This run uses the ASAP7 PDK with modified .lib files. The gates' delay, capacitance and power values were changed, so the results differ from those of the original ASAP7. The other PDK files (.lef, .gds, wire RC) are unchanged.

`config.mk`:
```
export PLATFORM = asap7
export DESIGN_NAME = bus_wrr_sched
export DESIGN_NICKNAME = d
export VERILOG_FILES = /design/src/rtl/bus_sched_pkg.sv /design/src/rtl/rr_pick.sv /design/src/rtl/bus_wrr_sched.sv
export SDC_FILE = /design/constraint.sdc
export NUM_CORES = 1
export LEC_CHECK = 0
export BC_NLDM_LIB_FILES = /design/modified/asap7sc7p5t_AO_RVT_FF_nldm_211120.lib /design/modified/asap7sc7p5t_INVBUF_RVT_FF_nldm_220122.lib /design/modified/asap7sc7p5t_OA_RVT_FF_nldm_211120.lib /design/modified/asap7sc7p5t_SIMPLE_RVT_FF_nldm_211120.lib /design/modified/asap7sc7p5t_SEQ_RVT_FF_nldm_220123.lib
export BUFFER_PORTS_ARGS = -buffer_cell BUFx2_ASAP7_75t_R
export CAP_MARGIN = 20
export CORE_MARGIN = 2.5
export CORE_UTILIZATION = 48
export CORNER = BC
export CTS_CLUSTER_DIAMETER = 25
export DETAILED_ROUTE_END_ITERATION = 10
export GPL_TIMING_DRIVEN = 0
export HOLD_SLACK_MARGIN = 3.0
export PLACE_DENSITY = 0.8
export SYNTH_ARGS = -nofsm -noshare
export SYNTH_HDL_FRONTEND = slang
export SYNTH_HIERARCHICAL = 1
export SYNTH_MINIMUM_KEEP_SIZE = 0
export SYNTH_SLANG_ARGS = --single-unit
```
`constraint.sdc`:
```
# times in ps, capacitances in fF
create_clock -name clk -period 380 [get_ports clk]
set_input_delay 19 -clock clk [delete_from_list [all_inputs] [get_ports clk]]
set_output_delay 19 -clock clk [all_outputs]
set_load 1 [all_outputs]
```
`src/rtl/bus_sched_pkg.sv`:
```
`default_nettype none
// +----------------------------------------------------------------------+
// | bus_sched_pkg : shared types and helpers for the bus WRR scheduler   |
// | Rev 1.0                                                              |
// +----------------------------------------------------------------------+
package bus_sched_pkg;

  typedef enum logic [1:0] {
    IDLE  = 2'd0,
    POP   = 2'd1,
    ROUTE = 2'd2,
    PUSH  = 2'd3
  } sched_state_t;

  localparam int ID_W      = 8;
  localparam int PKT_MAX_W = 256;

  // Packet is passed zero-extended so one function serves every pckg_sz.
  function automatic logic [ID_W-1:0] get_dest(input logic [PKT_MAX_W-1:0] pkt,
                                               input int unsigned         pkt_w);
    logic [PKT_MAX_W-1:0] sh;
    sh = pkt >> (pkt_w - ID_W);
    return sh[ID_W-1:0];
  endfunction

endpackage
`default_nettype wire

```
`src/rtl/rr_pick.sv`:
```
`default_nettype none
// +----------------------------------------------------------------------+
// | rr_pick : first set request at or after start, wrapping N-1 -> 0     |
// | Rev 1.0                                                              |
// +----------------------------------------------------------------------+
module rr_pick #(
  parameter int N  = 5,
  parameter int IW = (N > 1) ? $clog2(N) : 1
) (
  input  logic [N-1:0]  req_i,
  input  logic [IW-1:0] start_i,
  output logic          found_o,
  output logic [IW-1:0] idx_o
);

  localparam logic [IW-1:0] c_LAST = IW'(N - 1);

  logic [IW-1:0] cand;

  always_comb begin
    found_o = 1'b0;
    idx_o   = '0;
    cand    = start_i;
    for (int k = 0; k < N; k++) begin
      if (!found_o && req_i[cand]) begin
        found_o = 1'b1;
        idx_o   = cand;
      end
      cand = (cand == c_LAST) ? '0 : cand + IW'(1);
    end
  end

endmodule
`default_nettype wire

```
`src/rtl/bus_wrr_sched.sv`:
```
`default_nettype none
// +----------------------------------------------------------------------+
// | bus_wrr_sched : weighted round-robin packet bus scheduler            |
// | Optional broadcast delivery enabled by defining BUS_BCAST_EN.        |
// | Rev 1.0                                                              |
// +----------------------------------------------------------------------+
module bus_wrr_sched
  import bus_sched_pkg::*;
#(
  parameter int              drvrs     = 5,
  parameter int              pckg_sz   = 32,
  parameter logic [ID_W-1:0] broadcast = 8'hFF,
  parameter int              WGT_W     = 4
) (
  input  logic                             clk,
  input  logic                             reset,
  input  logic [drvrs-1:0]                 pndng,
  input  logic [drvrs-1:0][pckg_sz-1:0]    D_pop,
  input  logic [drvrs-1:0][WGT_W-1:0]      cfg_weight,
  output logic [drvrs-1:0]                 pop,
  output logic [drvrs-1:0]                 push,
  output logic [pckg_sz-1:0]               D_push,
  output logic [$clog2(drvrs)-1:0]         grant_id,
  output logic                             busy,
  output logic                             drop
);

  localparam int               IW     = $clog2(drvrs);
  localparam logic [IW-1:0]    c_LAST = IW'(drvrs - 1);
  localparam logic [drvrs-1:0] c_ONE  = drvrs'(1);
  localparam logic [WGT_W-1:0] c_W1   = WGT_W'(1);

  sched_state_t        state_q, state_d;
  logic [IW-1:0]       ptr_q, ptr_d, grant_q, grant_d, src_q, src_d;
  logic [WGT_W-1:0]    credit_q, credit_d;
  logic [pckg_sz-1:0]  pkt_q, pkt_d, dpush_q, dpush_d;
  logic [drvrs-1:0]    pop_q, pop_d, push_q, push_d, mask;
  logic                busy_q, busy_d, drop_q, drop_d, bad_dest;
  logic [IW-1:0]       start_w, pick_idx;
  logic                pick_found, keep;
  logic [ID_W-1:0]     dest;

  function automatic logic [IW-1:0] wrap_inc(input logic [IW-1:0] i);
    return (i == c_LAST) ? '0 : i + IW'(1);
  endfunction

  // Owner keeps the bus while it has credit and data; losing either moves the search past it.
  assign keep    = (credit_q != '0) && pndng[grant_q];
  assign start_w = (credit_q != '0) ? wrap_inc(grant_q) : ptr_q;

  rr_pick #(.N(drvrs), .IW(IW)) u_pick (
    .req_i   (pndng),
    .start_i (start_w),
    .found_o (pick_found),
    .idx_o   (pick_idx)
  );

  assign dest = get_dest(PKT_MAX_W'(pkt_q), pckg_sz);

  always_comb begin
    mask     = '0;
    bad_dest = 1'b0;
`ifdef BUS_BCAST_EN
    if (int'(dest) < drvrs)  mask = c_ONE << dest;
    else if (dest == broadcast) mask = ~(c_ONE << src_q);
    else                     bad_dest = 1'b1;
`else
    // The broadcast term folds away whenever the ID lies outside the device range.
    if (int'(dest) < drvrs && dest != broadcast) mask = c_ONE << dest;
    else                                         bad_dest = 1'b1;
`endif
  end

  always_comb begin
    state_d  = state_q;
    ptr_d    = ptr_q;
    credit_d = credit_q;
    grant_d  = grant_q;
    src_d    = src_q;
    pkt_d    = pkt_q;
    dpush_d  = dpush_q;
    pop_d    = '0;
    push_d   = '0;
    drop_d   = 1'b0;
    case (state_q)
      IDLE: begin
        if (pick_found) begin
          state_d = POP;
          if (!keep) begin
            grant_d  = pick_idx;
            ptr_d    = start_w;
            credit_d = (cfg_weight[pick_idx] == '0) ? c_W1 : cfg_weight[pick_idx];
          end
          pop_d = c_ONE << grant_d;
        end
      end
      POP: begin
        pkt_d    = D_pop[grant_q];
        src_d    = grant_q;
        credit_d = (credit_q == '0) ? '0 : credit_q - c_W1;
        if (credit_q <= c_W1) ptr_d = wrap_inc(grant_q);
        state_d  = ROUTE;
      end
      ROUTE: begin
        push_d  = mask;
        dpush_d = pkt_q;
        drop_d  = bad_dest;
        state_d = PUSH;
      end
      PUSH: state_d = IDLE;
      default: state_d = IDLE;
    endcase
    busy_d = (state_d != IDLE);
  end

  always_ff @(posedge clk) begin
    if (reset) begin
      state_q  <= IDLE;
      ptr_q    <= '0;
      credit_q <= '0;
      grant_q  <= '0;
      src_q    <= '0;
      pkt_q    <= '0;
      dpush_q  <= '0;
      pop_q    <= '0;
      push_q   <= '0;
      busy_q   <= 1'b0;
      drop_q   <= 1'b0;
    end else begin
      state_q  <= state_d;
      ptr_q    <= ptr_d;
      credit_q <= credit_d;
      grant_q  <= grant_d;
      src_q    <= src_d;
      pkt_q    <= pkt_d;
      dpush_q  <= dpush_d;
      pop_q    <= pop_d;
      push_q   <= push_d;
      busy_q   <= busy_d;
      drop_q   <= drop_d;
    end
  end

  assign pop      = pop_q;
  assign push     = push_q;
  assign D_push   = dpush_q;
  assign grant_id = grant_q;
  assign busy     = busy_q;
  assign drop     = drop_q;

endmodule
`default_nettype wire

```
`asap7_excerpts/config.mk`:
```
# From asap7/config.mk (excerpt)
# The design's config.mk overrides what is set with ?=.
export DONT_USE_CELLS          = *x1p*_ASAP7* *xp*_ASAP7*
export DONT_USE_CELLS          += SDF* ICG*
export MIN_ROUTING_LAYER       ?= M2
export MIN_CLK_ROUTING_LAYER   ?= M4
export MAX_ROUTING_LAYER       ?= M7
```
`asap7_excerpts/tech.lef`:
```
# From asap7/lef/asap7_tech_1x_201209.lef (excerpt)
LAYER M2
  TYPE ROUTING ;
  DIRECTION HORIZONTAL ;
  WIDTH 0.018 ;
  PITCH 0.045 0.036 ;
END M2
LAYER M3
  TYPE ROUTING ;
  DIRECTION VERTICAL ;
  PITCH 0.036 ;
  WIDTH 0.018 ;
END M3
LAYER M4
  TYPE ROUTING ;
  DIRECTION HORIZONTAL ;
  PITCH 0.048 ;
  WIDTH 0.024 ;
END M4
LAYER M5
  TYPE ROUTING ;
  DIRECTION VERTICAL ;
  PITCH 0.048 ;
  WIDTH 0.024 ;
END M5
LAYER M6
  TYPE ROUTING ;
  DIRECTION HORIZONTAL ;
  PITCH 0.064 ;
  WIDTH 0.032 ;
END M6
LAYER M7
  TYPE ROUTING ;
  DIRECTION VERTICAL ;
  PITCH 0.064 ;
  WIDTH 0.032 ;
  TYPE ROUTING ;
  DIRECTION VERTICAL ;
END M7
# From asap7/lef/asap7sc7p5t_28_R_1x_220121a.lef (excerpt)
SITE asap7sc7p5t
  CLASS CORE ;
  SIZE 0.054 BY 0.270 ;
END asap7sc7p5t
```
`asap7_excerpts/setRC.tcl`:
```
# From asap7/setRC.tcl (excerpt)
# kohm/um and fF/um, for estimates until the routed wires are extracted.
set_layer_rc -layer M2 -resistance 4.62311E-02 -capacitance 1.84542E-01
set_layer_rc -layer M3 -resistance 3.63251E-02 -capacitance 1.53955E-01
set_layer_rc -layer M4 -resistance 2.03083E-02 -capacitance 1.89434E-01
set_layer_rc -layer M5 -resistance 1.93005E-02 -capacitance 1.71593E-01
set_layer_rc -layer M6 -resistance 1.18619E-02 -capacitance 1.76146E-01
set_layer_rc -layer M7 -resistance 1.25311E-02 -capacitance 1.47030E-01
set_wire_rc -signal -resistance 3.23151E-02 -capacitance 1.73323E-01
set_wire_rc -clock -resistance 5.13971E-02 -capacitance 1.44549E-01
```
`asap7_excerpts/modified/cells.lib`:
```
/* modified .lib (not the original values) */
/* An excerpt, not the whole library; the values are the modified ones that the flow read. It holds,
   for a selection of cell families, the type with the most total area after synthesis (run 1). It
   also covers part of the worst setup path after layout (run 1). Delay tables are given for some
   arcs of that path, cut to the rows and columns near its slews and loads. Of an arc's conditions,
   only those that set its delay on the path are kept. The other tables are samples, cut to their
   first index points. Units and nominal conditions, the same in each file, are given once.
   Everything else is left out. */
/* /design/modified/asap7sc7p5t_AO_RVT_FF_nldm_211120.lib (modified) */
library (asap7sc7p5t_AO_RVT_FF_nldm_211120) {
  delay_model : table_lookup;
  capacitive_load_unit (1,ff);
  leakage_power_unit : "1pW";
  time_unit : "1ps";
  voltage_unit : "1V";
  nom_voltage : 0.77;
  lu_table_template (delay_template_7x7_x1) {
    variable_1 : input_net_transition;
    variable_2 : total_output_net_capacitance;
  }
  power_lut_template (power_template_7x7_x1) {
    variable_1 : input_transition_time;
    variable_2 : total_output_net_capacitance;
  }
  cell (AO21x1_ASAP7_75t_R) {
    area : 0.08748;
    leakage_power () {
      value : 85.2957;
    }
    pin (Y) {
      direction : output;
      function : "(A1 * A2) + (B)";
      max_capacitance : 46.08;
      internal_power () {
        related_pin : "B";
        when : "(!A1 * !A2)";
        rise_power (power_template_7x7_x1) {
          index_1 ("5, 10");
          index_2 ("0.72, 1.44, 2.88");
          values ( \
            "0.221722, 0.232153, 0.241199", \
            "0.211076, 0.219659, 0.229022" \
          );
        }
      }
    }
    pin (A1) {
      direction : input;
      capacitance : 0.855611;
    }
    pin (A2) {
      direction : input;
      capacitance : 0.875159;
    }
    pin (B) {
      direction : input;
      capacitance : 0.875559;
    }
  }
  cell (AOI221x1_ASAP7_75t_R) {
    area : 0.20412;
    pin (Y) {
      direction : output;
      function : "(!A1 * !B1 * !C) + (!A1 * !B2 * !C) + (!A2 * !B1 * !C) + (!A2 * !B2 * !C)";
      max_capacitance : 46.08;
      timing () {
        related_pin : "B1";
        timing_sense : negative_unate;
        timing_type : combinational;
        when : "(A1 * !A2 * B2 * !C)";
        cell_rise (delay_template_7x7_x1) {
          index_1 ("5, 10, 20");
          index_2 ("0.72, 1.44");
          values ( \
            "7.34287, 9.49495", \
            "8.22999, 10.4112", \
            "9.65226, 12.1155" \
          );
        }
      }
    }
    pin (A1) {
      direction : input;
      capacitance : 1.34641;
    }
    pin (A2) {
      direction : input;
      capacitance : 1.283;
    }
    pin (B1) {
      direction : input;
      capacitance : 1.34972;
    }
    pin (B2) {
      direction : input;
      capacitance : 1.29333;
    }
    pin (C) {
      direction : input;
      capacitance : 1.31561;
    }
  }
}
/* /design/modified/asap7sc7p5t_INVBUF_RVT_FF_nldm_220122.lib (modified) */
library (asap7sc7p5t_INVBUF_RVT_FF_nldm_211120) {
  lu_table_template (delay_template_7x7_x1) {
    variable_1 : input_net_transition;
    variable_2 : total_output_net_capacitance;
  }
  cell (BUFx12f_ASAP7_75t_R) {
    area : 0.26244;
    pin (Y) {
      direction : output;
      function : "A";
      max_capacitance : 368.64;
      timing () {
        related_pin : "A";
        timing_sense : positive_unate;
        timing_type : combinational;
        cell_rise (delay_template_7x7_x1) {
          index_1 ("10, 20");
          index_2 ("11.52, 23.04, 46.08");
          values ( \
            "9.99596, 12.116, 15.9802", \
            "11.6523, 13.7813, 17.6541" \
          );
        }
      }
    }
    pin (A) {
      direction : input;
      capacitance : 2.5237;
    }
  }
  cell (BUFx2_ASAP7_75t_R) {
    area : 0.0729;
    leakage_power () {
      value : 117.421;
    }
    pin (Y) {
      direction : output;
      function : "A";
      max_capacitance : 92.16;
    }
    pin (A) {
      direction : input;
      capacitance : 0.559731;
    }
  }
  cell (INVx1_ASAP7_75t_R) {
    area : 0.04374;
    leakage_power () {
      value : 45.9888;
    }
    pin (Y) {
      direction : output;
      function : "!A";
      max_capacitance : 46.08;
      timing () {
        related_pin : "A";
        timing_sense : negative_unate;
        timing_type : combinational;
        cell_fall (delay_template_7x7_x1) {
          index_1 ("5, 10");
          index_2 ("0.72, 1.44, 2.88");
          values ( \
            "3.23856, 4.40137, 6.71325", \
            "4.0782, 5.47633, 7.84509" \
          );
        }
      }
    }
    pin (A) {
      direction : input;
      capacitance : 0.724739;
    }
  }
}
/* /design/modified/asap7sc7p5t_OA_RVT_FF_nldm_211120.lib (modified) */
library (asap7sc7p5t_OA_RVT_FF_nldm_211120) {
  lu_table_template (delay_template_7x7_x1) {
    variable_1 : input_net_transition;
    variable_2 : total_output_net_capacitance;
  }
  power_lut_template (power_template_7x7_x1) {
    variable_1 : input_transition_time;
    variable_2 : total_output_net_capacitance;
  }
  cell (OA211x2_ASAP7_75t_R) {
    area : 0.11664;
    leakage_power () {
      value : 88.9947;
    }
    pin (Y) {
      direction : output;
      function : "(A1 * B * C) + (A2 * B * C)";
      max_capacitance : 92.16;
      timing () {
        related_pin : "A1";
        timing_sense : positive_unate;
        timing_type : combinational;
        cell_rise (delay_template_7x7_x1) {
          index_1 ("5, 10");
          index_2 ("1.44, 2.88, 5.76");
          values ( \
            "21.8757, 25.1352, 30.5186", \
            "23.4799, 26.6313, 32.0406" \
          );
        }
      }
      internal_power () {
        related_pin : "C";
        when : "(!A1 * A2 * B)";
        rise_power (power_template_7x7_x1) {
          index_1 ("5, 10");
          index_2 ("1.44, 2.88");
          values ( \
            "0.297501, 0.305279", \
            "0.294742, 0.302257" \
          );
        }
      }
    }
    pin (A1) {
      direction : input;
      capacitance : 0.551989;
    }
    pin (A2) {
      direction : input;
      capacitance : 0.581827;
    }
    pin (B) {
      direction : input;
      capacitance : 0.445757;
    }
    pin (C) {
      direction : input;
      capacitance : 0.456206;
    }
  }
}
/* /design/modified/asap7sc7p5t_SIMPLE_RVT_FF_nldm_211120.lib (modified) */
library (asap7sc7p5t_SIMPLE_RVT_FF_nldm_250407) {
  lu_table_template (delay_template_7x7) {
    variable_1 : input_net_transition;
    variable_2 : total_output_net_capacitance;
  }
  cell (AND2x2_ASAP7_75t_R) {
    area : 0.08748;
    cell_leakage_power : 71.2838;
    leakage_power () {
      value : 71.2838;
    }
    pin (Y) {
      direction : output;
      function : "(A * B)";
      max_capacitance : 92.16;
    }
    pin (A) {
      direction : input;
      capacitance : 0.554216;
    }
    pin (B) {
      direction : input;
      capacitance : 0.565471;
    }
  }
  cell (AND5x1_ASAP7_75t_R) {
    area : 0.11664;
    pin (Y) {
      direction : output;
      function : "(A * B * C * D * E)";
      max_capacitance : 368.64;
      timing () {
        related_pin : "E";
        timing_sense : positive_unate;
        timing_type : combinational;
        cell_rise (delay_template_7x7) {
          index_1 ("5, 10, 20");
          index_2 ("5.76, 11.52, 23.04");
          values ( \
            "29.8479, 40.8279, 61.8543", \
            "30.2891, 41.2681, 62.2994", \
            "30.9874, 41.9659, 63.0008" \
          );
        }
      }
    }
    pin (A) {
      direction : input;
      capacitance : 0.554465;
    }
    pin (B) {
      direction : input;
      capacitance : 0.510618;
    }
    pin (C) {
      direction : input;
      capacitance : 0.509233;
    }
    pin (D) {
      direction : input;
      capacitance : 0.508918;
    }
    pin (E) {
      direction : input;
      capacitance : 0.549197;
    }
  }
  cell (NAND2x1_ASAP7_75t_R) {
    area : 0.08748;
    cell_leakage_power : 101.502;
    leakage_power () {
      value : 101.502;
    }
    pin (Y) {
      direction : output;
      function : "(!A) + (!B)";
      max_capacitance : 46.08;
      timing () {
        related_pin : "A";
        timing_sense : negative_unate;
        timing_type : combinational;
        cell_rise (delay_template_7x7) {
          index_1 ("5, 10");
          index_2 ("0.72, 1.44, 2.88");
          values ( \
            "5.81621, 7.3179, 10.237", \
            "7.04549, 8.55615, 11.4951" \
          );
        }
      }
    }
    pin (A) {
      direction : input;
      capacitance : 1.49978;
    }
    pin (B) {
      direction : input;
      capacitance : 1.50196;
    }
  }
  cell (NOR2x1_ASAP7_75t_R) {
    area : 0.08748;
    cell_leakage_power : 47.2491;
    leakage_power () {
      value : 47.2491;
    }
    pin (Y) {
      direction : output;
      function : "(!A * !B)";
      max_capacitance : 46.08;
    }
    pin (A) {
      direction : input;
      capacitance : 1.42717;
    }
    pin (B) {
      direction : input;
      capacitance : 1.44649;
    }
  }
  cell (NOR2x2_ASAP7_75t_R) {
    area : 0.1458;
    pin (Y) {
      direction : output;
      function : "(!A * !B)";
      max_capacitance : 92.16;
      timing () {
        related_pin : "A";
        timing_sense : negative_unate;
        timing_type : combinational;
        cell_fall (delay_template_7x7) {
          index_1 ("5, 10, 20, 40");
          index_2 ("1.44, 2.88");
          values ( \
            "7.41792, 9.34336", \
            "9.03793, 10.983", \
            "11.4657, 13.9314", \
            "14.7419, 17.9851" \
          );
        }
      }
    }
    pin (A) {
      direction : input;
      capacitance : 2.76189;
    }
    pin (B) {
      direction : input;
      capacitance : 2.91682;
    }
  }
  cell (OR2x2_ASAP7_75t_R) {
    area : 0.08748;
    cell_leakage_power : 120.683;
    leakage_power () {
      value : 120.683;
    }
    pin (Y) {
      direction : output;
      function : "(A) + (B)";
      max_capacitance : 92.16;
    }
    pin (A) {
      direction : input;
      capacitance : 0.688943;
    }
    pin (B) {
      direction : input;
      capacitance : 0.68645;
    }
  }
  cell (OR4x1_ASAP7_75t_R) {
    area : 0.10206;
    pin (Y) {
      direction : output;
      function : "(A) + (B) + (C) + (D)";
      max_capacitance : 46.08;
      timing () {
        related_pin : "A";
        timing_sense : positive_unate;
        timing_type : combinational;
        cell_fall (delay_template_7x7) {
          index_1 ("10, 20");
          index_2 ("0.72, 1.44, 2.88");
          values ( \
            "24.3415, 27.4219, 32.4495", \
            "27.2356, 30.3009, 35.3234" \
          );
        }
      }
    }
    pin (A) {
      direction : input;
      capacitance : 0.788316;
    }
    pin (B) {
      direction : input;
      capacitance : 0.736374;
    }
    pin (C) {
      direction : input;
      capacitance : 0.734801;
    }
    pin (D) {
      direction : input;
      capacitance : 0.756532;
    }
  }
  cell (XNOR2x2_ASAP7_75t_R) {
    area : 0.16038;
    cell_leakage_power : 177.52;
    leakage_power () {
      value : 177.52;
    }
    pin (Y) {
      direction : output;
      function : "(A * B) + (!A * !B)";
      max_capacitance : 92.16;
      timing () {
        related_pin : "A";
        timing_sense : non_unate;
        timing_type : combinational;
        cell_rise (delay_template_7x7) {
          index_1 ("5, 10");
          index_2 ("1.44, 2.88, 5.76");
          values ( \
            "15.7588, 17.4821, 20.5759", \
            "16.6369, 18.3643, 21.455" \
          );
        }
      }
    }
    pin (A) {
      direction : input;
      capacitance : 1.14717;
    }
    pin (B) {
      direction : input;
      capacitance : 1.0752;
    }
  }
}
/* /design/modified/asap7sc7p5t_SEQ_RVT_FF_nldm_220123.lib (modified) */
library (asap7sc7p5t_SEQ_RVT_FF_nldm_220123) {
  lu_table_template (delay_template_7x7) {
    variable_1 : input_net_transition;
    variable_2 : total_output_net_capacitance;
  }
  power_lut_template (passive_power_template_7x1) {
    variable_1 : input_transition_time;
  }
  cell (DFFHQNx1_ASAP7_75t_R) {
    area : 0.2916;
    leakage_power () {
      value : 108.503;
    }
    pin (QN) {
      direction : output;
      function : "IQN";
      max_capacitance : 46.08;
      timing () {
        related_pin : "CLK";
        timing_sense : non_unate;
        timing_type : rising_edge;
        cell_fall (delay_template_7x7) {
          index_1 ("10, 20");
          index_2 ("1.44, 2.88");
          values ( \
            "23.5098, 27.1499", \
            "25.2209, 28.8571" \
          );
        }
      }
    }
    pin (CLK) {
      direction : input;
      capacitance : 0.678613;
      internal_power () {
        when : "(!D * !QN)";
        fall_power (passive_power_template_7x1) {
          index_1 ("5, 10");
          values ( \
            "1.02921, 1.0209" \
          );
        }
      }
    }
    pin (D) {
      direction : input;
      capacitance : 0.807755;
    }
    ff (IQN,IQNN) {
      clocked_on : "CLK";
      next_state : "!D";
    }
  }
}
```
Results with the modified .lib:
# After elaboration in Yosys (flattened, before gate mapping)
# Index checks and enable logic that the tools add are counted.
# totals
register_bits	88
inputBits	187
output_inout_bits	47
word_cells	112
# op_classes
add_sub_neg	6
order_cmp	9
n_eq_ne	12
n_shift	2
n_mux	47
bitwise	4
reduce_logical	22
# op_table
operator	count
binary-select mux 32 bit (select 3 bit)	1
two-way mux 3 bit	17
two-way mux 32 bit	1
< comparator 3 x 4 -> 1 bit, second input constant	7
two-way mux 4 bit	5
binary-select mux 1 bit (select 3 bit)	6
adder 3 x 1 -> 3 bit, second input constant	5
== test 3 bit, second input constant	5
binary-select mux 4 bit (select 3 bit)	1
two-way mux 1 bit	12
zero test 4 bit	2
< comparator 8 x 3 -> 1 bit, second input constant	1
!= test 8 bit, second input constant	1
one-hot mux 2 bit (4 select lines)	1
one-hot mux 4 bit (2 select lines)	1
left shift 1 x 8 -> 5 bit, first input constant	1
logical AND 1 bit	6
!= test 2 bit, second input constant	3
one-hot mux 3 bit (2 select lines)	1
OR reduction 3 bit	2
left shift 1 x 3 -> 5 bit, first input constant	1
== test 2 bit, second input constant	2
less-or-equal comparator 4 x 1 -> 1 bit, second input constant	1
zero test 1 bit	4
other kinds (11)	15

# Logic depth before layout (Yosys ltp)
# Gate-level depths: netlist (run 1).
# depth
ltp_word	25
depth_mapped	21
mapped_depth_nobuf	17

# By module
# Netlist (run 1), hierarchy kept.
# modules_own_cells
module	n_inst	cells_each	area_each_um2	seq_area_each_um2
bus_wrr_sched	1	689	79.067	25.661
rr_pick	1	106	11.037	0.000

# Worst setup path before layout (run 1)
# Ideal clock, no wire load.
# synth_timing
path_kind	reg-to-reg
startpoint	register grant_q[1] (netlist: grant_id[1])
endpoint	register pop_q[4] (netlist: pop[4])
setup_time_ps	9.5
arrival_time_ps	384.0
t_required_ps	370.5
setup_slack_ps	-13.4
path_stages_with_launch	20
path_buffers	6
synth_period_minus_slack_ps	393.4
cell_sequence	DFFHQNx1 BUFx3 BUFx2 OR3x1 OA211x2 AOI21x1 BUFx12f BUFx2 AND3x1 AOI211x1 OA211x2 AND4x2 AO32x1 OR2x2 BUFx2 BUFx2 OA211x2 OR3x1 NOR2x1 AND3x1
# synth_between
elab_chain_cells	22
elab_cells_between_ends	53
classes_between	add/sub (5); eq/ne (5); shift (1); mux (31); bitwise (1); reduce/logical (10)
# synth_rtl
element	line_no	text
from (decl)	bus_wrr_sched.sv:34	logic [IW-1:0] ptr_q, ptr_d, grant_q, grant_d, src_q, src_d;
from (signal assigned)	bus_wrr_sched.sv:133	grant_q <= grant_d;
adder 3 x 1 -> 3 bit or == test 3 bit (tied branches)	bus_wrr_sched.sv:44	return (i == c_LAST) ? '0 : i + IW'(1);
two-way mux 3 bit (*)	bus_wrr_sched.sv:44	
two-way mux 3 bit (*)	bus_wrr_sched.sv:49	assign start_w = (credit_q != '0) ? wrap_inc(grant_q) : ptr_q;
named net start_w[2]	bus_wrr_sched.sv:39	logic [IW-1:0] start_w, pick_idx;
parallel branches: the longest is 14 deep, another holds adder 3 x 1 -> 3 bit	--	
two-way mux 3 bit (*)	rr_pick.sv:25	if (!found_o && req_i[cand]) begin
named net pick_idx[0]	bus_wrr_sched.sv:39	
two-way mux 3 bit (*)	bus_wrr_sched.sv:89	if (!keep) begin
two-way mux 3 bit (*)	bus_wrr_sched.sv:87	if (pick_found) begin
two-way mux 3 bit (*)	bus_wrr_sched.sv:85	case (state_q)
left shift 1 x 3 -> 5 bit (*)	bus_wrr_sched.sv:94	pop_d = c_ONE << grant_d;
to (signal assigned)	bus_wrr_sched.sv:137	pop_q <= pop_d;
to (decl)	bus_wrr_sched.sv:37	logic [drvrs-1:0] pop_q, pop_d, push_q, push_d, mask;
# Mark *: on every way through the listed nets, which the timed path passes. The select of a mux whose other input is x is not followed.
# A chain may end at the register's enable or synchronous reset.

# Final worst setup path (run 1)
# layout_timing
startpoint	register grant_q[1] (netlist: grant_id[1])
endpoint	register credit_q[0]
# layout_between
elab_chain_cells	25
elab_cells_between_ends	57
classes_between	add/sub (5); eq/ne (7); mux (34); reduce/logical (11)
# layout_rtl
element	line_no	text
== test 3 bit (*)	bus_wrr_sched.sv:44	
two-way mux 3 bit (*)	bus_wrr_sched.sv:44	
two-way mux 3 bit (*)	bus_wrr_sched.sv:49	
named net start_w[0]	bus_wrr_sched.sv:39	
parallel branches: the longest is 14 deep, another holds adder 3 x 1 -> 3 bit	--	
two-way mux 3 bit (*)	rr_pick.sv:25	
named net pick_idx[0]	bus_wrr_sched.sv:39	
binary-select mux 4 bit (select 3 bit) (*)	bus_wrr_sched.sv:92	credit_d = (cfg_weight[pick_idx] == '0) ? c_W1 : cfg_weight[pick_idx];
two-way mux 4 bit (not written as such) (*)	bus_wrr_sched.sv:92	
zero test 4 bit	bus_wrr_sched.sv:92	
two-way mux 4 bit (*)	bus_wrr_sched.sv:92	
two-way mux 4 bit (*)	bus_wrr_sched.sv:89	
two-way mux 4 bit (*)	bus_wrr_sched.sv:87	
one-hot mux 4 bit (2 select lines) (*)	bus_wrr_sched.sv:85	
to (signal assigned)	bus_wrr_sched.sv:132	credit_q <= credit_d;
to (decl)	bus_wrr_sched.sv:35	logic [WGT_W-1:0] credit_q, credit_d;
# Marks and branches as above.

# Cells and area after synthesis (run 1), for the excerpt's cell types
# synth_cells_by_type
cell	count	area_um2
DFFHQNx1	88	25.661
AO21x1	146	12.772
OA211x2	85	9.914
AND2x2	108	9.448
INVx1	106	4.636
BUFx2	58	4.228
NAND2x1	27	2.362
NOR2x1	12	1.050
OR2x2	9	0.787
BUFx12f	2	0.525
AOI221x1	2	0.408
OR4x1	4	0.408
AND5x1	3	0.350
XNOR2x2	1	0.160
NOR2x2	1	0.146
types not in the excerpt (26)	143	17.248
all cells	795	90.104

# Cell delays on the worst setup path of the routed design (run 1)
# With extracted wires. A load is pins plus wire; the timer also models wire resistance, so a delay can differ from the table's value at that load.
# layout_launch
path_kind	reg-to-reg
launch_clk_at_ps	32.2
# layout_path_arcs
cell	pins	edges	input_wire_delay_ps	in_slew_ps	fanout	load_fF	arc_delay_ps
DFFHQNx1	CLK -> QN	rise -> fall	0.0	17.5	2	1.88	25.8
BUFx3	A -> Y	fall -> fall	0.1	12.7	2	1.69	9.8
INVx1	A -> Y	fall -> rise	0.2	4.3	3	2.80	7.2
BUFx2	A -> Y	rise -> rise	0.1	13.0	19	18.29	22.9
OA21x2	A2 -> Y	rise -> rise	3.7	42.6	2	1.72	26.9
AO21x1	A2 -> Y	rise -> rise	0.1	11.5	1	2.87	15.5
BUFx12f	A -> Y	rise -> rise	0.4	16.0	10	13.63	10.1
NOR2x2	A -> Y	rise -> fall	3.3	13.3	2	1.37	9.7
OA211x2	C -> Y	fall -> fall	0.1	9.9	1	2.05	33.6
AOI211x1	C -> Y	fall -> rise	0.4	14.6	2	1.52	11.1
BUFx3	A -> Y	rise -> rise	0.1	16.2	6	4.11	11.5
AND5x1	E -> Y	rise -> rise	0.5	8.1	1	0.73	20.5
OA211x2	A2 -> Y	rise -> rise	0.1	8.4	1	0.80	20.8
AO221x1	C -> Y	rise -> rise	0.1	9.5	1	0.88	11.8
OR2x2	A -> Y	rise -> rise	0.1	8.2	1	1.34	16.2
BUFx6f	A -> Y	rise -> rise	0.1	8.1	8	8.50	9.6
BUFx6f	A -> Y	rise -> rise	1.0	9.0	10	8.83	10.0
OA211x2	A1 -> Y	rise -> rise	0.5	8.7	1	0.79	21.6
INVx1	A -> Y	rise -> fall	0.1	9.2	1	0.95	4.3
AO32x1	A2 -> Y	fall -> fall	0.1	5.1	2	2.08	18.7
OR4x1	A -> Y	fall -> fall	0.3	12.0	1	1.42	27.9
AOI221x1	B1 -> Y	fall -> rise	0.1	14.6	1	0.88	9.4
# layout_capture
arrival_time_ps	398.6
t_required_ps	407.5
setup_slack_ps	8.8

Results with the modified .lib:
==> out/metrics.yaml, run 1 <==
layout:
  syn2layout_area_growth_pct: 25.9
  nets: 1232
  n_antenna_cell: 0
  drive_above_1_share_pct: 53.6
sta:
  hold_violations: 0
  finalCritPeriodShare_pct: 97.7
  skew_ps: 2.65
  slew_viol_final: 0
  rsz0062_at_grt: "no"
  whs_ps: 9.00
  fmax_ghz: 2.69
  setup_viol: 0
  tns_ps: 0
  post-route-min-period_ps: 371
  relSlewSlack_pct: 84.9
  tightest_slew_ps: 48.3
route:
  wl_m2_um: 939
  post-route-drc-count: 0
  ant_nets: 0
  wl_m3_um: 1140
  m4_length_um: 427
  viasPerCell: 7.25
  routedWlPerCell_um: 2.48
  vias: 8343
  wirelength_um: 2860
  drt_iter0_markers: 271
  drtPass1Iterations: 4
clock_tree:
  tritoncts.num_buffers: 9
  cts.htree.levels: 3
  clkSlewWorstSetupHoldPaths_ps: 18
  clock_latency_ps: 34
  clkSinkCount: 88
  cts_root_buf: "BUFx4"
  cts.path.max_buffers: 2
  cts_tree: "done"
floorplanning:
  fp-row-count: 50
  core-area_sq_um: 184
  die_y_um: 18.7
  start_util_pct: 48.9
  pin_count: 234
  die-area_sq_um: 350
  die_w_um: 18.7
synth:
  yosysSeqAreaShare_pct: 28.5
  synth_nets: 982
  yosys.area.top_type: "DFFHQNx1"
  yosys_warnings: 33
  synthArstFlopShare_pct: 0
  syn_area_sq_um: 90.1
  yosysTopAreaCellShare_pct: 28.5
  synth_cells: 795
  syn_area_per_cell_sq_um: 0.113
  synth_ff_type: "DFFHQNx1"
  synthDistinctLibCells: 41
  synth_area_leaders: "DFFHQNx1, AO21x1, OA211x2, AND2x2, AO221x1"
  synth-seq-cells: 88
setup_path:
  cp_common_cell: "OA211x2"
  r2r-end: "credit_q[0]"
  critical_path_peak_fanout: 19
  path_delay_family: "compound AO/OA/AOI/OAI gates"
  cp_data_required_time_ps: 407
  cp-startpoint: "grant_id[1]"
  r2r_cells: 21
  cp-start-kind: "flip-flop"
  rr_startpoint: "grant_id[1]"
  cp-end-kind: "flip-flop"
  path_cells: "BUFx3 > INVx1 > BUFx2 > OA21x2 > AO21x1 > BUFx12f > NOR2x2 > OA211x2 > AOI211x1 > BUFx3 > AND5x1 > OA211x2 > AO221x1 > OR2x2 > BUFx6f > BUFx6f > OA211x2 > INVx1 > AO32x1 > OR4x1 > AOI221x1"
  critPathKind: "reg2reg"
  cp.arrival_ps: 399
  critPathMaxStageDelay_ps: 34
  cp_num_buf_inv: 8
  cp-endpoint: "credit_q[0]"
  cp_num_cells: 21
  cp_slowest_cell: "OA211x2"
  rrSetupSlack_ps: 9
status:
  outcome: "completed"
global_routing:
  grt_pass1_wl_um: 4160
  first_global_vias: 7561
  grt_max_degree: 18
  grt-ovfl-total: 0
  grt_usage_pct: 9.46
placed_design:
  io_buffers: 232
  place.gp.congestion: 0.598
  hpwl_um: 2430
flow_run:
  maxCapViolCount: 0
hold_path:
  hold_start: "reset"
  hp-class: "in2reg"
power:
  vdd_drop_max_v: 0.0112
  p_leak_nw: 72.9
  power.total_mw: 4.40
  power_density_nw_per_um2: 38800
[synthesized netlist by cell type, types with 3 or more instances]
cell type / instances
NOR2x1: 12
OR3x1: 9
OA21x2: 10
AND2x2: 108
NAND2x1: 27
BUFx2: 58
OAI21x1: 7
AO221x1: 35
AOI21x1: 4
AND2x4: 3
OA211x2: 85
AO21x1: 146
AND4x1: 6
AND5x1: 3
INVx1: 106
AO22x1: 8
OR4x1: 4
OR2x2: 9
AND3x1: 23
BUFx6f: 4
DFFHQNx1: 88
AOI211x1: 4
AO32x1: 8
[worst min path at each step]
| stage | end | slack, ps | depth (start not counted) |
|---|---|---|---|
| CTS | ptr_q[2] | 9 | 3 |
| finish | ptr_q[2] | 9 | 3 |
| global route | credit_q[0] | 9 | 3 |
| detailed placement | push[2] | 29 | 1 |
| global placement | push[4] | 28 | 1 |
| floorplan | push[2] | 27 | 1 |
[routing by layer]
| layer | vias to the layer above | GRT usage [%] | share of wire [%] |
|---|---|---|---|
| M1 | 3302 | - | - |
| M2 | 4161 | 18.8 | 33 |
| M3 | 693 | 16.4 | 40 |
| M4 | 187 | 5.06 | 15 |
| M5 | 0 | 6.79 | 12 |
| M6 | 0 | 0 | 0 |
| M7 | - | 0 | 0 |
[tightest hold or removal path: cells and delay by family]
family	cells	cell delay, ps
buffers and inverters	2	21
AO/OA/AOI/OAI	1	8
[stage by stage]
stage                     instances  setup WS, ps  utilization, %  instance area (sq um)
after floorplan                 795         0.908               -                   90.3
after global placement         1127         -20.9            59.7                    110
after detailed placement       1127         -21.2            59.7                    110
after CTS                      1151          1.80            61.5                    113
after global routing           1150         0.958            61.5                    113
final                          1150          8.81            61.5                    113
[sequential cells by signal, summed over array words and instances, names as in the netlist]
| name | flops |
|---|---|
| D_push | 32 |
| busy | 1 |
| credit_q | 4 |
| drop | 1 |
| grant_id | 3 |
| pkt_q | 32 |
| pop | 5 |
| ptr_q | 3 |
| push | 5 |
| state_q | 2 |
[repair_timing]
action	CTS	global route
hold endpoints to repair	3	0
pin swaps	8	5
hold buffers	1	0
setup buffers	7	1
setup endpoints to repair	8	6
resized for setup	6	6
[logic make-up (layout without fill, tap and decap cells)]
kind of cell,Yosys count,after routing,share of synthesized area (%)
AO/OA/AOI/OAI,316,316,38.0
AND/OR/NAND/NOR,214,214,21.7
buffers and inverters,176,431,11.7
flip-flops,88,88,28.5
XOR/XNOR,1,1,0.178
[power by group]
group          internal (mW)  leakage (nW)  switching, mW
Sequential             0.797          10.4         0.0488
Combinational           1.89          60.5           1.39
Clock                 0.0947          2.00          0.176
Total                   2.78          72.8           1.62
[cells in the final DEF (no fill, tap or decap), types with 9 or more instances in the layout]
cell / n
AO221x1: 35
NAND2x1: 26
BUFx3: 9
AND2x2: 108
INVx1: 104
DFFHQNx1: 85
OA211x2: 85
OA21x2: 10
OR2x2: 9
AND3x1: 22
BUFx2: 286
BUFx4: 9
AO21x1: 146
NOR2x1: 10
[cell type report]
cell class / count / area (sq um)
Clock inverter: 7 / 1.43
Fill cell: 1023 / 71.0
Buffer: 66 / 5.79
Sequential cell: 88 / 25.7
Clock buffer: 9 / 0.919
Multi-Input combinational cell: 531 / 54.2
Tap cell: 100 / 2.92
Inverter: 108 / 4.78
Timing Repair Buffer: 241 / 17.7
No activity file was read; power rests on OpenSTA's default activity.
==> run 2, diff against run 1 <==
Clock period 380 ps to 330 ps, I/O delays scaled along.
Results with the modified .lib:
==> run 2 against run 1 <==
Net effect: the flow now finishes with violations (setup timing); largest cell class unchanged; global-route usage barely moved; die area stayed put; routed wire length is 0.74% higher; critical path type unchanged; final cell count rose by 2.5%; critical path depth is 2 lower; sequential share of layout area down 0.69 points; non-clock buffer count up 29.
==> out/metrics.yaml, run 2 (synthesis results as in run 1) <==
placed_design:
  io_buffers: 232  # unchanged
  post_dp_cell_area_sq_um: 110  # +0.31%
  hpwl_um: 2410  # -0.89%
  place.gp.congestion: 0.599  # +0.13%
setup_path:
  path_cells: "INVx2 > OR3x1 > OA211x2 > AOI21x1 > BUFx12 > NOR2x2 > OA211x2 > AOI211x1 > OA211x2 > AND4x2 > AO32x1 > OR2x2 > BUFx6f > BUFx12f > NAND2x1 > OA211x2 > OR4x1 > AND4x1 > AOI221x1"
  rrSetupSlack_ps: -26  # -35 ps
  cp_slowest_cell: "OA211x2"
  critPathKind: "reg2reg"
  critical_path_peak_fanout: 8  # -11
  cp.arrival_ps: 382  # -17 ps
  critPathMaxStageDelay_ps: 34  # about the same
  cp_common_cell: "OA211x2"
  cp_data_required_time_ps: 356  # -52 ps
  cp-start-kind: "flip-flop"
  cp-end-kind: "flip-flop"
global_routing:
  gr-usage-m3_pct: 16.6  # +0.15 points
  grt_max_degree: 20  # +2
  m2_usage_pct: 19.5  # +0.71 points
  grt-ovfl-total: 0  # unchanged
  grt_pass1_wl_um: 4190  # +0.82%
  first_global_vias: 7776  # +2.8%
  grt_usage_pct: 9.49  # +0.030 points
  grt_busiest_layer: "M2"
  m4_usage_pct: 5.69  # +0.63 points
sta:
  whs_ps: 7.30  # -1.70 ps
  setup_ws_ps: -26.1  # -34.9 ps
  skew_ps: 2.36  # -0.292 ps
  hold_violations: 0  # unchanged
  slew_viol_final: 0  # unchanged
  rsz0062_at_grt: "yes"
  finalCritPeriodShare_pct: 108  # +10 points
  relSlewSlack_pct: 84.5  # -0.44 points
  fmax_ghz: 2.81  # +4.2%
  post-route-min-period_ps: 356  # -15.1 ps
  setup_viol: 10  # +10
  tightest_slew_ps: 49.7  # +1.39 ps
route:
  vias: 8470  # +1.5%
  wirelength_um: 2880  # +0.74%
  drt_iter0_markers: 312  # +15%
  routedWlPerCell_um: 2.44  # -1.7%
  post-route-drc-count: 0  # unchanged
  viasPerCell: 7.18  # -0.97%
  drtPass1Iterations: 4  # unchanged
  ant_nets: 0  # unchanged
layout:
  fin_area_sq_um: 117  # +3.2%
  post-route-util_pct: 63.5  # +1.9 points
  final_common_cell: "BUFx2"
  n_antenna_cell: 0  # unchanged
  syn2layout_area_growth_pct: 29.9
  drive_above_1_share_pct: 55.7  # +2.1 points
  final_cell_mix: "BUFx2, AO21x1, AND2x2"
  nets: 1261  # +2.4%
hold_path:
  hp-class: "in2reg"
flow_run:
  maxCapViolCount: 0  # unchanged
clock_tree:
  cts_tree: "done"
  cts.htree.levels: 3  # unchanged
  tritoncts.num_buffers: 9  # unchanged
  cts_root_buf: "BUFx4"
  clock_latency_ps: 33  # about the same
  clkSlewWorstSetupHoldPaths_ps: 16  # -2 ps
  clkSinkCount: 88  # unchanged
  cts.path.max_buffers: 2  # unchanged
floorplanning:
  fp-row-count: 50  # unchanged
  die_y_um: 18.7  # unchanged
  core-area_sq_um: 184  # unchanged
  pin_count: 234  # unchanged
  start_util_pct: 48.9  # unchanged
  die_w_um: 18.7  # unchanged
  die-area_sq_um: 350  # unchanged
status:
  violations: "setup timing"
  outcome: "complete, but fails checks"
-- run 2: layer usage --
| metal | wire (um) | vias to the layer above |
|---|---|---|
| M7 | 0 | - |
| M6 | 0 | 0 |
| M5 | 280 | 0 |
| M4 | 496 | 173 |
| M3 | 1160 | 758 |
| M2 | 938 | 4179 |
| M1 | - | 3360 |
-- run 2: metrics by stage --
stage / setup slack, ps / cells / setup TNS [ps]
after floorplan: -45.1 / 795 / -339
after global placement: -67.1 / 1127 / -631
after detailed placement: -68.0 / 1127 / -643
after CTS: -20.7 / 1173 / -130
after global routing: -32.7 / 1179 / -248
final: -26.1 / 1179 / -189
-- run 2: final timing paths --
path / startpoint / to / cells past startpoint
max: grant_id[2] / credit_q[0] / 19
min: reset / credit_q[2] / 3
max reg2reg: grant_id[2] / credit_q[0] / 19
min reg2reg: pkt_q[25] / push[0] / 1
-- run 2: final cells by class --
cell class	count	area, sq um
Buffer	66	6.24
Inverter	108	4.88
Sequential cell	88	25.7
Clock inverter	7	1.05
Multi-Input combinational cell	531	54.8
Timing Repair Buffer	270	20.6
Fill cell	1026	67.4
Clock buffer	9	0.919
Tap cell	100	2.92
-- run 2: repair_timing --
item                                    in CTS  in global routing
hold buffers                                 2                  0
setup buffers                               28                  6
endpoints found under the setup margin      16                 11
gates resized for setup                     35                  4
pin swaps                                   27                 13
endpoints found under the hold margin        4                  0
gates cloned                                 2                  0
-- run 2: critical path, delay by kind of cell (launching register included) --
kind / cells / cell delay (ps)
AOI/OAI and AO/OA: 8 / 162
and+or+nand+nor: 7 / 112
buffers and inverters: 4 / 36
DFF: 1 / 32
Power of run 2 is not shown: default switching activity piles up to over one toggle a cycle in this logic, so the estimate is an artifact.
==> run 3, diff against run 2 <==
Settings changed: MAX_ROUTING_LAYER set to M5.
Results with the modified .lib:
==> run 3 against run 2 <==
Net effect: the run still ends with setup timing unresolved; non-clock buffer count did not move; final cell count did not move; global-route usage rose by 2.9 points; sequential share of layout area barely moved; largest cell class unchanged; first-iteration DRC count rose by 0.32%; maximum frequency rose by 0.39%; worst hold slack barely moved; final area rose by 0.12%; register-to-register slack barely moved; core utilization rose by 0.079 points.
==> out/metrics.yaml, run 3 (synthesis results as in run 1) <==
sta:
  finalCritPeriodShare_pct: 108  # -0.42 points
  setup_viol: 10  # unchanged
  fmax_ghz: 2.82  # +0.39%
  tightest_slew_ps: 48.4  # -1.29 ps
  skew_ps: 2.42  # +0.0676 ps
  hold_violations: 0  # unchanged
  rsz0062_at_grt: "yes"
  post-route-min-period_ps: 355  # -1.37 ps
  relSlewSlack_pct: 84.9  # +0.40 points
  slew_viol_final: 0  # unchanged
  setup_ws_ps: -24.8  # +1.37 ps
layout:
  syn2layout_area_growth_pct: 30.0
  final_common_cell: "BUFx2"
  multi_input_area_sq_um: 54.9  # +0.32%
  fillers: 1028  # +0.19%
  post-route-util_pct: 63.5  # +0.079 points
  seq_area_sq_um: 25.7  # unchanged
  nets: 1261  # unchanged
  drive_above_1_share_pct: 55.9  # +0.19 points
  final_cell_mix: "BUFx2, AO21x1, AND2x2"
  n_antenna_cell: 0  # unchanged
clock_tree:
  tritoncts.num_buffers: 9  # unchanged
  clock_latency_ps: 33  # about the same
  clkSinkCount: 88  # unchanged
  cts.path.max_buffers: 2  # unchanged
  cts.htree.levels: 3  # unchanged
  cts_tree: "done"
  clkSlewWorstSetupHoldPaths_ps: 16  # about the same
  cts_root_buf: "BUFx4"
flow_run:
  maxCapViolCount: 0  # unchanged
route:
  drtPass1Iterations: 4  # unchanged
  viasPerCell: 7.15  # -0.46%
  vias: 8431  # -0.46%
  wirelength_um: 2880  # +0.24%
  ant_nets: 0  # unchanged
  post-route-drc-count: 0  # unchanged
  routedWlPerCell_um: 2.45  # +0.24%
  drt_iter0_markers: 313  # +0.32%
placed_design:
  io_buffers: 232  # unchanged
  hpwl_um: 2410  # unchanged
  place.gp.congestion: 0.648  # +8.2%
status:
  violations: "setup timing"
  outcome: "complete, but fails checks"
setup_path:
  cp-end-kind: "flip-flop"
  cp.arrival_ps: 381  # about the same
  path_cells: "INVx2 > OR3x1 > OA211x2 > AOI21x1 > BUFx12 > NOR2x2 > OA211x2 > AOI211x1 > OA211x2 > AND4x2 > BUFx6f > AO221x1 > OR2x2 > BUFx6f > OA211x2 > INVx1 > AO32x1 > OR4x1 > AOI221x1"
  cp_slowest_cell: "OA211x2"
  cp-startpoint: "grant_id[2]"
  cp_common_cell: "OA211x2"
  cp-start-kind: "flip-flop"
  critPathKind: "reg2reg"
  rr_startpoint: "grant_id[2]"
  cp_data_required_time_ps: 356  # about the same
  critPathMaxStageDelay_ps: 34  # about the same
  critical_path_peak_fanout: 8  # unchanged
floorplanning:
  die_w_um: 18.7  # unchanged
  start_util_pct: 48.9  # unchanged
  pin_count: 234  # unchanged
  core-area_sq_um: 184  # unchanged
  die-area_sq_um: 350  # unchanged
  die_y_um: 18.7  # unchanged
  fp-row-count: 50  # unchanged
global_routing:
  first_global_vias: 7791  # +0.19%
  grt_max_degree: 20  # unchanged
  grt-ovfl-total: 0  # unchanged
  grt_pass1_wl_um: 4190  # -0.17%
  grt_usage_pct: 12.4  # +2.9 points
hold_path:
  hold_start: "reset"
  hp-class: "in2reg"
## run 3: cell types whose count changed in the layout (fill, tap and decap cells not counted)
| cell | change |
|---|---|
| AND3x1 | -1 |
| AND3x4 | +1 |
| BUFx4f | +1 |
| BUFx6f | -1 |
| NAND2x1 | -1 |
| NAND2x2 | +1 |
## run 3: path summary, 6_finish.rpt
check           endpoint  slack [ps]  cells past startpoint
min reg2reg      push[0]          29                      1
max          credit_q[0]         -25                     19
min          credit_q[2]           7                      3
max reg2reg  credit_q[0]         -25                     19
## run 3: stage by stage
stage                     setup TNS, ps  hold slack [ps]  area, sq um  cells  setup WS (ps)
after global placement             -634             29.1          110   1127          -67.3
after detailed placement           -646             28.9          110   1127          -68.1
after floorplan                    -339             27.0         90.6    795          -45.1
after CTS                          -132             6.87          116   1173          -20.8
after global routing               -256             6.57          117   1179          -33.5
final                              -190             7.30          117   1179          -24.8
## run 3: final cells by class
type	count	share of cell area, %
Multi-Input combinational cell	531	46.9
Sequential cell	88	21.9
Timing Repair Buffer	270	17.5
Buffer	66	5.33
Inverter	108	4.17
Tap cell	100	2.49
Clock inverter	7	0.896
Clock buffer	9	0.784
## run 3: critical path: cells and delay by family, from the launching register on
kind                   cells  cell delay [ps]
AOI/OAI and AO/OA          9              176
and+or+nand+nor            5               94
buffers and inverters      5               40
DFF                        1               32
## run 3: repair_timing
item,4_1_cts,5_1_grt
pin swaps,27,12
gates resized for setup,35,5
hold endpoints to repair,4,0
hold buffers,2,0
setup buffers,28,6
gates cloned,2,0
endpoints found under the setup margin,16,11
## run 3: routing by layer
metal	up-vias	track usage (%)	wire, um	part of all wire (%)
M4	171	5.85	471	16
M7	-	-	0	0
M6	0	-	0	0
M3	685	16.6	1170	40
M1	3360	-	-	-
M2	4215	19.4	967	34
M5	0	5.20	277	9.6
Power of run 3 is left out for the same reason.
